`src/rtl/rat_intr_ctrl.sv`:
```
// rat_intr_ctrl: RAT MCU interrupt controller; define INTC_ROUND_ROBIN_EN for round-robin arbitration
module rat_intr_ctrl #(
    parameter int         NUM_SRC      = 4,
    parameter logic [7:0] ID_PORT      = 8'h90,
    parameter logic [7:0] PEND_PORT    = 8'h91,
    parameter logic [7:0] MASK_PORT    = 8'h92,
    parameter logic [7:0] ACK_PORT     = 8'h93,
    parameter int         PULSE_CYCLES = 4
) (
    input  logic               clk,
    input  logic               reset_n,
    input  logic [NUM_SRC-1:0] src_req,
    input  logic [7:0]         port_id,
    input  logic [7:0]         out_port,
    input  logic               io_strb,
    output logic [7:0]         rd_data,
    output logic               rd_hit,
    output logic               interrupt,
    output logic               busy
);
    typedef enum logic [1:0] {IDLE, ASSERT, WAIT_ACK} state_t;
    state_t state, state_n;
    logic [NUM_SRC-1:0] sync1, sync2, prev, pend, mask, elig, grant_clr;
    logic [3:0] cnt, cnt_n;
    logic [2:0] act_id, act_id_n, gnt_id;
    logic ack_seen, ack_seen_n, gnt_valid, ack_wr, mask_wr;

    assign ack_wr  = io_strb && port_id == ACK_PORT;
    assign mask_wr = io_strb && port_id == MASK_PORT;
    assign elig    = pend & mask;
    assign busy    = state != IDLE;

`ifdef INTC_ROUND_ROBIN_EN
    logic [2:0] last_grant;
    int best, dist;
    always_ff @(posedge clk or negedge reset_n)
        if (!reset_n) last_grant <= 3'(NUM_SRC - 1);
        else if (state == IDLE && gnt_valid) last_grant <= gnt_id;
    // dist is each slot's position in the search order starting after last_grant
    always_comb begin
        gnt_valid = 1'b0;
        gnt_id = '0;
        best = NUM_SRC;
        dist = 0;
        for (int j = 0; j < NUM_SRC; j++) begin
            dist = (j + 2 * NUM_SRC - int'(last_grant) - 1) % NUM_SRC;
            if (elig[j] && dist < best) begin
                best = dist;
                gnt_valid = 1'b1;
                gnt_id = 3'(j);
            end
        end
    end
`else
    always_comb begin
        gnt_valid = 1'b0;
        gnt_id = '0;
        for (int i = NUM_SRC - 1; i >= 0; i--) begin
            if (elig[i]) begin
                gnt_valid = 1'b1;
                gnt_id = 3'(i);
            end
        end
    end
`endif

    always_ff @(posedge clk or negedge reset_n)
        if (!reset_n) begin
            sync1 <= '0;
            sync2 <= '0;
            prev  <= '0;
            pend  <= '0;
            mask  <= '1;
        end else begin
            sync1 <= src_req;
            sync2 <= sync1;
            prev  <= sync2;
            // a fresh edge overrides the grant clear on the same bit
            pend  <= (pend & ~grant_clr) | (sync2 & ~prev);
            mask  <= mask_wr ? NUM_SRC'(out_port) : mask;
        end

    always_comb begin
        state_n = state;
        cnt_n = cnt;
        act_id_n = act_id;
        ack_seen_n = ack_seen;
        grant_clr = '0;
        case (state)
            IDLE: if (gnt_valid) begin
                state_n = ASSERT;
                cnt_n = 4'(PULSE_CYCLES);
                act_id_n = gnt_id;
                ack_seen_n = 1'b0;
                grant_clr = NUM_SRC'(1) << gnt_id;
            end
            ASSERT: begin
                ack_seen_n = ack_seen | ack_wr;
                cnt_n = cnt - 4'd1;
                if (cnt == 4'd1) state_n = (ack_seen | ack_wr) ? IDLE : WAIT_ACK;
            end
            WAIT_ACK: state_n = ack_wr ? IDLE : WAIT_ACK;
            default: state_n = IDLE;
        endcase
    end

    always_ff @(posedge clk or negedge reset_n)
        if (!reset_n) begin
            state     <= IDLE;
            cnt       <= '0;
            act_id    <= '0;
            ack_seen  <= 1'b0;
            interrupt <= 1'b0;
        end else begin
            state     <= state_n;
            cnt       <= cnt_n;
            act_id    <= act_id_n;
            ack_seen  <= ack_seen_n;
            interrupt <= state_n == ASSERT;
        end

    assign rd_hit  = port_id == ID_PORT || port_id == PEND_PORT || port_id == MASK_PORT;
    assign rd_data = port_id == ID_PORT   ? {busy, 4'b0, act_id} :
                     port_id == PEND_PORT ? 8'(pend) :
                     port_id == MASK_PORT ? 8'(mask) : 8'h00;
endmodule

```
`config.mk`:
```
export PLATFORM = ihp-sg13g2
export DESIGN_NAME = rat_intr_ctrl
export DESIGN_NICKNAME = d
export VERILOG_FILES = /design/src/rtl/rat_intr_ctrl.sv
export SDC_FILE = /design/constraint.sdc
export NUM_CORES = 1
export LEC_CHECK = 0
export BUFFER_PORTS_ARGS = -buffer_cell sg13g2_buf_2
export CAP_MARGIN = 20
export CORE_UTILIZATION = 25
export CTS_BUF_LIST = sg13g2_buf_4 sg13g2_buf_8
export DETAILED_ROUTE_END_ITERATION = 16
export GPL_TIMING_DRIVEN = 0
export PLACE_DENSITY = 0.5
export SLEW_MARGIN = 0
export SYNTH_ARGS = -nofsm -noshare
export SYNTH_HDL_FRONTEND = slang
export SYNTH_SLANG_ARGS = --single-unit
```
`constraint.sdc`:
```
create_clock -name clk -period 1.5 [get_ports clk]
set_clock_uncertainty 0.15 [all_clocks]
set_input_delay 0.15 -clock clk [delete_from_list [all_inputs] [get_ports clk]]
set_output_delay 0.15 -clock clk [all_outputs]
set_load 0.005 [all_outputs]
```
==> reports/results.tsv, run 1 <==
stage	metric	value	unit
status	status	finished clean	
timing	Period minus WS final	1.242	ns
cts	Bufs on Longest Clock Path	2	
detailed_routing	Final ANT Viol Nets	0	
power_and_ir_drop	P per Cell Area	730.1	nW/µm²
finish	nets@finish	202	
cts	clock slew at reported path FFs	0.04	ns
logic_synthesis	yosys warns	1	
logic_synthesis	Synth Area per Inst	18.33	µm²
worst_setup_path	RR Endpoint	act_id[0]	
worst_setup_path	Required @ worst endpoint	1.45	ns
hold_path	Hold WC Path Type	in2reg	
die	Core Region	9072	µm²
worst_setup_path	Critical Path AT	1.19	ns
timing	Slew HR	0.8939	
die	n_taps	0	
detailed_routing	final WL	4164	µm
worst_setup_path	Setup crit start kind	flip-flop	
timing	final worst-path cycle share	0.8280	
detailed_routing	DR vias	1050	
timing	worst hold margin	0.02288	ns
timing	max-fanout violation count	0	
die	I/O pin count	34	
power_and_ir_drop	Total Power	0.002110	W
timing	Final Hold Fails	0	
cts	Worst-Skew Late Latency	0.22	ns
place	Placed Instances	160	
worst_setup_path	Register-to-Register Path Depth	4	
finish	Layout area overhead	24.16	%
logic_synthesis	Seq/Total Area, Yosys	0.6103	
cts	total clock sinks	29	
worst_setup_path	Cell Chain, Critical Path	nand2b_1 -> nand4_1 -> nand2_1 -> mux2_2	
place	gp weighted congestion	0.5061	
logic_synthesis	Synth Instances	127	
finish	share of layout cells above drive strength 1	0.2111	
worst_setup_path	worst reg2reg startpoint	mask[0]	
grt	first-pass GRT wire length	6696	µm
place	DP HPWL	3230	µm
detailed_routing	Pre-antenna DRT Iters	2	
worst_setup_path	CP Class	reg2reg	
grt	gr ovfl total	0	
finish	most common cell after layout, fill and taps aside	dfrbpq_1	
worst_setup_path	CP max stage cell	dfrbpq_1	
power_and_ir_drop	worst vdd ir	0.004072	V
logic_synthesis	Mapped Area	2328	µm²
worst_setup_path	crit path max fanout	5	
die	Die H	131.5	µm
cts	CTS Root Cell	buf_4	
die	Rows	25	
power_and_ir_drop	leak pwr	398.0	nW
die	starting density of the core	0.2566	
logic_synthesis	number of synthesized register bits	29	
detailed_routing	DR DRC count	0	
worst_setup_path	CP max stage delay	0.24	ns
cts	CTS tree	done	
timing	RSZ-0062 raised after global routing	no	
run	max-cap violations	0	
hold_path	min-delay src	port_id[1]	
grt	largest net degree at the start of global routing	9	
die	Die X	131.5	µm
logic_synthesis	count of cell types in the netlist	24	
timing	max-slew violation count	0	
grt	vias in the first global route	1116	
cts	Post-CTS Setup Bufs	0	
worst_setup_path	FF-to-FF setup slack	0.26	ns
cts	TritonCTS Buffers	9	
timing	final setup fails	0	
detailed_routing	drt via density	5.833	
detailed_routing	1st-iter DRT viols	40	
grt	total track usage	0.03632	
finish	non-filler instance count after layout	180	
timing	fmax	805.2	MHz
timing	Sum Neg Setup Slack	0	ns
worst_setup_path	kind of end point of the critical path	flip-flop	
place	count of buffers from port buffering	25	
timing	Slew @ Worst Pin	0.2660	ns
finish	most frequent cells in the layout	29 x dfrbpq_1, 25 x buf_2, 16 x inv_1	
grt	initial antenna violation count	0	
cts	H-tree Lvls	3	
hold_path	Hold Path End	ack_seen	
finish	# diodes	0	
detailed_routing	drt wl/cell	23.13	µm
die	die area	17290	µm²
hold_path	hold path cells	4	
==> cells by family (layout without fill, tap and decap cells) <==
logic type / Yosys count / after routing / share of synthesized area
AOI/OAI and AO/OA: 28 / 28 / 0.1254
DFF: 29 / 29 / 0.6103
muxes: 3 / 3 / 0.02416
buffers and inverters: 18 / 69 / 0.05223
other: 1 / 3 / 0.003118
and+or+nand+nor: 48 / 48 / 0.1847
==> synth_stat cells <==
master / n / area, µm²
dfrbpq_1: 29 / 1421
nand2b_1: 8 / 72.58
buf_1: 3 / 21.77
tielo: 1 / 7.258
nor3_1: 2 / 18.14
mux2_2: 1 / 19.96
nor4_1: 3 / 32.66
nand4_1: 4 / 43.55
o21ai_1: 12 / 108.9
a22oi_1: 5 / 54.24
nand3b_1: 1 / 12.70
and3_1: 1 / 12.70
inv_1: 13 / 70.76
mux2_1: 2 / 36.29
nor2_1: 10 / 72.58
a21oi_1: 4 / 36.29
nor2b_1: 7 / 63.50
nand2_1: 5 / 36.29
nand2_2: 1 / 10.89
and2_1: 4 / 36.29
a221oi_1: 2 / 29.03
buf_4: 2 / 29.03
nand3_1: 2 / 18.14
a21o_1: 5 / 63.50
==> where the power goes <==
group          internal, W  switching [W]  total, W
clock             0.000225       0.000183  0.000408
combinational     0.000196       0.000194  0.000390
sequential         0.00123      0.0000785   0.00131
total              0.00165       0.000456   0.00211
==> how the worst max path moves through the flow <==
stage | end | startpoint | cells past startpoint
floorplan | act_id[0] | mask[0] | 4
global placement | act_id[0] | mask[0] | 4
detailed placement | rd_data[7] | port_id[6] | 5
CTS | busy | interrupt | 3
global route | busy | interrupt | 3
finish | act_id[0] | mask[0] | 4
==> flip-flops by register name (all words and copies together), names as in the netlist <==
signal / cells
act_id: 2
state: 1
prev: 4
mask: 4
pend: 4
cnt: 4
ack_seen: 1
interrupt: 1
sync1: 4
sync2: 4
==> critical path, delay by kind of cell, from the launching register on <==
| family | cells | cell delay [ns] |
|---|---|---|
| mux | 1 | 0.21 |
| simple gates | 3 | 0.53 |
| flops | 1 | 0.24 |
==> routing by layer <==
metal,wire [µm],track usage
Metal2,2088,0.08828
Metal3,2045,0.06037
Metal5,0,0
Metal4,30,0
==> stage by stage <==
step	area [µm²]	util	setup slack (ns)
6_report	2890	0.3186	0.2580
5_1_grt	2890	0.3186	0.1343
4_1_cts	2890	0.3186	0.2341
3_5_place_dp	2613	0.2880	0.2553
3_3_place_gp	2569	0.2832	0.2585
2_1_floorplan	2342	-	0.4519
==> final cells by class <==
| class | count | area, µm² |
|---|---|---|
| clock buffer | 9 | 130.6 |
| fill | 613 | 6182 |
| buffer | 5 | 50.80 |
| inverter | 13 | 70.76 |
| timing repair buffer | 39 | 401.0 |
| multi-input combinational | 79 | 778.4 |
| tie | 3 | 21.77 |
| clock inverter | 3 | 16.33 |
| sequential | 29 | 1421 |
==> timing repair <==
action	in CTS	in global routing
gates resized for setup	0	0
hold buffers	8	0
hold endpoints to repair	8	0
endpoints found under the setup margin	0	0
Power figures use the tool's default switching activity.
==> run 2: changes to the inputs <==
==> constraint.sdc (replaced) <==
create_clock -name clk -period 1.15 [get_ports clk]
set_clock_uncertainty 0.15 [all_clocks]
set_input_delay 0.115 -clock clk [delete_from_list [all_inputs] [get_ports clk]]
set_output_delay 0.115 -clock clk [all_outputs]
set_load 0.005 [all_outputs]
==> run 2 against run 1 <==
Against the previous run: wire length up 5.0%; non-clock buffer count up 13; register-to-register slack got worse by 0.21 ns; combinational power up 42%; critical path depth grew 1; die area unchanged; clock power is 31% higher; sequential share of layout area fell by 2.3 points; maximum frequency up 13%; critical endpoint is now cnt[3].
==> reports/results.tsv, run 2 (synthesized netlist as in run 1, its figures left out) <==
stage	metric	value	unit
place	Placed Instances	160	
cts	CTS tree	done	
worst_setup_path	RR Endpoint	cnt[3]	
grt	largest net degree at the start of global routing	9	
cts	H-tree Lvls	3	
worst_setup_path	Register-to-Register Path Depth	5	
die	Die H	131.5	µm
place	count of buffers from port buffering	25	
detailed_routing	Final ANT Viol Nets	0	
status	status	finished clean	
worst_setup_path	Required @ worst endpoint	1.10	ns
detailed_routing	1st-iter DRT viols	57	
die	die area	17290	µm²
timing	final setup fails	0	
grt	vias in the first global route	1126	
die	I/O pin count	34	
die	Core Region	9072	µm²
timing	Period minus WS final	1.104	ns
worst_setup_path	Cell Chain, Critical Path	nand2b_2 -> nand4_1 -> buf_4 -> a221oi_1 -> nand2b_1	
worst_setup_path	CP delay by family, top	simple AND/OR/NAND/NOR gates	
cts	Bufs on Longest Clock Path	2	
worst_setup_path	CP max stage delay	0.21	ns
power_and_ir_drop	P per Cell Area	922.3	nW/µm²
detailed_routing	DR DRC count	0	
hold_path	hold path cells	4	
grt	first-pass GRT wire length	6825	µm
grt	initial antenna violation count	0	
cts	TritonCTS Buffers	9	
finish	nets@finish	215	
grt	gr ovfl total	0	
detailed_routing	DR vias	1087	
worst_setup_path	crit path max fanout	5	
worst_setup_path	CP max stage cell	dfrbpq_2	
cts	CTS Root Cell	buf_4	
detailed_routing	final WL	4371	µm
detailed_routing	Pre-antenna DRT Iters	4	
finish	most frequent cells in the layout	25 x buf_2, 24 x dfrbpq_1, 20 x buf_1	
place	DP HPWL	3230	µm
detailed_routing	Metal4 Routed Length	15	µm
die	starting density of the core	0.2566	
timing	Final Hold Fails	0	
finish	most common cell after layout, fill and taps aside	buf_2	
finish	Design Area, Final	3050	µm²
place	gp weighted congestion	0.5061	
timing	RSZ-0062 raised after global routing	yes	
finish	# diodes	0	
hold_path	Hold Path End	ack_seen	
worst_setup_path	Setup crit start kind	flip-flop	
cts	clock slew at reported path FFs	0.04	ns
finish	Layout area overhead	31.02	%
die	Rows	25	
worst_setup_path	kind of end point of the critical path	flip-flop	
hold_path	min-delay src	io_strb	
grt	total track usage	0.03703	
die	n_taps	0	
worst_setup_path	Critical Path AT	1.05	ns
power_and_ir_drop	leak pwr	387.7	nW
worst_setup_path	Buf/Inv on CP	1	
run	max-cap violations	0	
finish	post-layout util	0.3362	
timing	max-fanout violation count	0	
cts	total clock sinks	29	
worst_setup_path	WP depth	5	
hold_path	Hold WC Path Type	in2reg	
detailed_routing	drt wl/cell	22.65	µm
timing	Slew @ Worst Pin	0.2392	ns
timing	Slew HR	0.9046	
timing	max-slew violation count	0	
cts	Worst-Skew Late Latency	0.22	ns
finish	share of layout cells above drive strength 1	0.2694	
place	Post-DP Area	2613	µm²
power_and_ir_drop	worst vdd ir	0.004073	V
detailed_routing	routed wl Metal3	2099	µm
worst_setup_path	CP Class	reg2reg	
worst_setup_path	FF-to-FF setup slack	0.05	ns
timing	fmax	905.9	MHz
die	Die X	131.5	µm
finish	non-filler instance count after layout	193	
detailed_routing	drt via density	5.632	
worst_setup_path	worst reg2reg startpoint	mask[0]	
detailed_routing	WL Metal2	2257	µm
timing	worst hold margin	0.01169	ns
power_and_ir_drop	Total Power	0.002813	W
timing	final worst-path cycle share	0.9598	
run 2: cell types whose count changed in the layout (fill, tap and decap cells not counted), sizes merged:
cell         previous run  this run
buf                    45        57
dlygate4sd3             8         9
run 2: area by class of cell:
cell class | instances | area, µm²
plain buffers | 5 | 50.80
multi-input cells | 79 | 816.5
inverters | 13 | 72.58
flip-flops and latches | 29 | 1430
repair buffers | 52 | 511.7
clock inverters | 3 | 16.33
clock buffers | 9 | 130.6
tie cells | 3 | 21.77
fillers | 619 | 6022
run 2: worst min-delay path, delay by kind of cell:
| kind | cells | cell delay [ns] |
|---|---|---|
| AOI/OAI and AO/OA | 1 | 0.07 |
| buffers and inverters | 1 | 0.07 |
| and+or+nand+nor | 2 | 0.09 |
run 2: worst max-delay path by stage:
stage                            end      start  slack [ns]
after floorplan            act_id[0]    mask[0]        0.10
after global placement     act_id[0]    mask[0]       -0.09
after CTS                 rd_data[7]  interrupt        0.02
after detailed placement   act_id[0]    mask[0]       -0.08
after global routing          cnt[0]    mask[0]       -0.01
final                         cnt[3]    mask[0]        0.05
run 2: per-layer routing:
metal	share of wire	global-route usage	vias up
Metal5	0	0	-
Metal3	0.48	0.06058	6
Metal1	-	-	584
Metal2	0.52	0.09128	497
Metal4	0.0034	0	0
run 2: what timing repair did:
action	4_1_cts	5_1_grt
endpoints found under the setup margin	9	10
hold endpoints to repair	9	0
resized for setup	2	11
pin swaps	1	6
setup buffers	1	11
hold buffers	9	0
run 2: power breakdown:
part           internal (W)  total, W  switching (W)
clock network      0.000293  0.000533       0.000239
registers           0.00161   0.00173       0.000111
logic              0.000283  0.000555       0.000271
total               0.00219   0.00281       0.000621
run 2: per-stage QoR:
| step | setup slack (ns) | setup TNS [ns] |
|---|---|---|
| global route | -0.01328 | -0.01928 |
| floorplan | 0.1019 | 0 |
| detailed placement | -0.07955 | -0.2883 |
| global placement | -0.09147 | -0.1461 |
| CTS | 0.02233 | 0 |
| finish | 0.04618 | 0 |
==> run 3: changes to the inputs <==
--- a/config.mk
+++ b/config.mk
@@ -8,9 +8,7 @@
 export BUFFER_PORTS_ARGS = -buffer_cell sg13g2_buf_2
 export CAP_MARGIN = 20
 export CORE_UTILIZATION = 25
-export CTS_BUF_LIST = sg13g2_buf_4 sg13g2_buf_8
 export DETAILED_ROUTE_END_ITERATION = 16
-export GPL_TIMING_DRIVEN = 0
 export PLACE_DENSITY = 0.5
 export SLEW_MARGIN = 0
 export SYNTH_ARGS = -nofsm -noshare
==> run 3 against run 2 <==
Against the previous run: count of clock-buffer cells in the layout stayed put; setup slack better by 0.0019 ns; total power rose by 1.5%; sequential power barely moved; final cell count grew 0.52%; hold slack improved by 0.0072 ns; die area did not move; largest power group unchanged; non-clock buffer count increased by 1; global-route usage about the same; highest routed layer unchanged; register-to-register slack about the same; core utilization decreased by 0.060 points.
==> reports/results.tsv, run 3 (synthesized netlist as in run 1, its figures left out) <==
stage	metric	value	unit
cts	clock slew at reported path FFs	0.04	ns
timing	max-fanout violation count	0	
grt	gr ovfl total	0	
power_and_ir_drop	Clk network pwr share	0.186	
die	Die X	131.5	µm
die	die area	17290	µm²
status	status	finished clean	
grt	largest net degree at the start of global routing	9	
detailed_routing	Pre-antenna DRT Iters	4	
die	Core Region	9072	µm²
die	I/O pin count	34	
finish	most common cell after layout, fill and taps aside	buf_2	
cts	Worst-Skew Late Latency	0.22	ns
detailed_routing	DR DRC count	0	
timing	fmax	907.5	MHz
die	Rows	25	
power_and_ir_drop	Comb power frac	0.219	
place	DP HPWL	3420	µm
cts	Bufs on Longest Clock Path	2	
grt	total track usage	0.03750	
timing	Sum Neg Setup Slack	0	ns
place	gp weighted congestion	0.5043	
worst_setup_path	Critical Path AT	0.84	ns
die	starting density of the core	0.2566	
grt	initial antenna violation count	0	
finish	most frequent cells in the layout	30 x buf_2, 25 x dfrbpq_1, 18 x buf_1	
run	max-cap violations	0	
timing	RSZ-0062 raised after global routing	yes	
timing	final worst-path cycle share	0.9582	
die	n_taps	0	
finish	fillers	606	
cts	H-tree Lvls	3	
power_and_ir_drop	worst vdd ir	0.006678	V
detailed_routing	final WL	4283	µm
detailed_routing	drt via density	5.448	
timing	Slew @ Worst Pin	0.2248	ns
power_and_ir_drop	Internal Power	0.002223	W
power_and_ir_drop	switching share of power	0.2216	
timing	Slew HR	0.9103	
cts	TritonCTS Buffers	9	
worst_setup_path	kind of end point of the critical path	primary output	
detailed_routing	1st-iter DRT viols	76	
finish	post-layout util	0.3356	
power_and_ir_drop	leak pwr	390.5	nW
worst_setup_path	Setup crit start kind	flip-flop	
detailed_routing	Final ANT Viol Nets	0	
worst_setup_path	Required @ worst endpoint	0.88	ns
timing	Final Hold Fails	0	
timing	final setup fails	0	
hold_path	Hold WC Path Type	in2reg	
worst_setup_path	CP Class	reg2out	
place	pre-CTS WS	-0.03605	ns
timing	PnR worst setup slack	0.04803	ns
finish	# diodes	0	
timing	max-slew violation count	0	
detailed_routing	DR vias	1057	
power_and_ir_drop	P per Cell Area	938.2	nW/µm²
timing	Period minus WS final	1.102	ns
finish	share of layout cells above drive strength 1	0.2629	
cts	total clock sinks	29	
worst_setup_path	crit path max fanout	2	
grt	vias in the first global route	1163	
detailed_routing	drt wl/cell	22.08	µm
worst_setup_path	FF-to-FF setup slack	0.06	ns
finish	Layout area overhead	30.79	%
cts	CTS tree	done	
power_and_ir_drop	sw power	0.0006329	W
power_and_ir_drop	Reg power frac	0.594	
place	count of buffers from port buffering	26	
grt	first-pass GRT wire length	6998	µm
finish	nets@finish	216	
cts	CTS Root Cell	buf_4	
die	Die H	131.5	µm
==> run 3: through the flow <==
stage	total power (W)	instance area [µm²]	hold WS, ns	cells
floorplan	0.002055	2342	-0.002770	129
global placement	0.002264	2682	0.03445	171
detailed placement	0.002289	2682	0.03422	171
CTS	0.002851	2977	0.01276	192
global route	0.003017	3045	0.01941	194
finish	0.002856	3045	0.01885	194
==> run 3: layout make-up <==
class,instances,area [µm²],share of cell area
Clock buffer,9,130.6,0.04291
Clock inverter,3,16.33,0.005364
Inverter,13,72.58,0.02384
Multi-Input combinational cell,79,802.0,0.2634
Sequential cell,29,1428,0.4690
Tie cell,3,21.77,0.007151
Timing Repair Buffer,58,573.4,0.1883
==> run 3: path summary, 6_finish.rpt <==
| kind | from | endpoint | cells past startpoint |
|---|---|---|---|
| max in group asynchronous | reset_n | mask[3] | 3 |
| min in group asynchronous | reset_n | prev[0] | 2 |
| setup / recovery | mask[1] | rd_data[1] | 6 |
| hold reg to reg | sync1[1] | sync2[1] | 0 |
| hold / removal | io_strb | ack_seen | 4 |
| setup reg to reg | mask[0] | cnt[0] | 5 |
==> run 3: what timing repair did <==
item	in CTS	in global routing
setup buffers	0	2
hold buffers	9	0
setup endpoints to repair	1	12
pin swaps	0	5
gates cloned	0	0
endpoints found under the hold margin	10	0
resized for setup	1	13
==> run 3: critical path, cell delays in order, from the launching register on <==
cell      delay, ns
dfrbpq_2       0.18
buf_2          0.08
inv_2          0.03
mux2_1         0.11
a22oi_1        0.09
nor2_1         0.05
buf_2          0.08
==> run 3: power by group through the flow <==
stage,logic (W),clock network (W),registers [W]
6_report,0.000627,0.000532,0.00170
2_1_floorplan,0.000360,0,0.00170
3_3_place_gp,0.000568,0,0.00170
3_5_place_dp,0.000585,0,0.00170
5_1_grt,0.000708,0.000590,0.00172
4_1_cts,0.000613,0.000549,0.00169
==> run 3: per-layer routing <==
layer	part of all wire	global-route usage	routed length (µm)	vias to the layer above
Metal4	0.0014	0	6	0
Metal1	-	-	-	585
Metal2	0.52	0.08882	2242	468
Metal5	0	0	0	-
Metal3	0.47	0.06404	2034	4
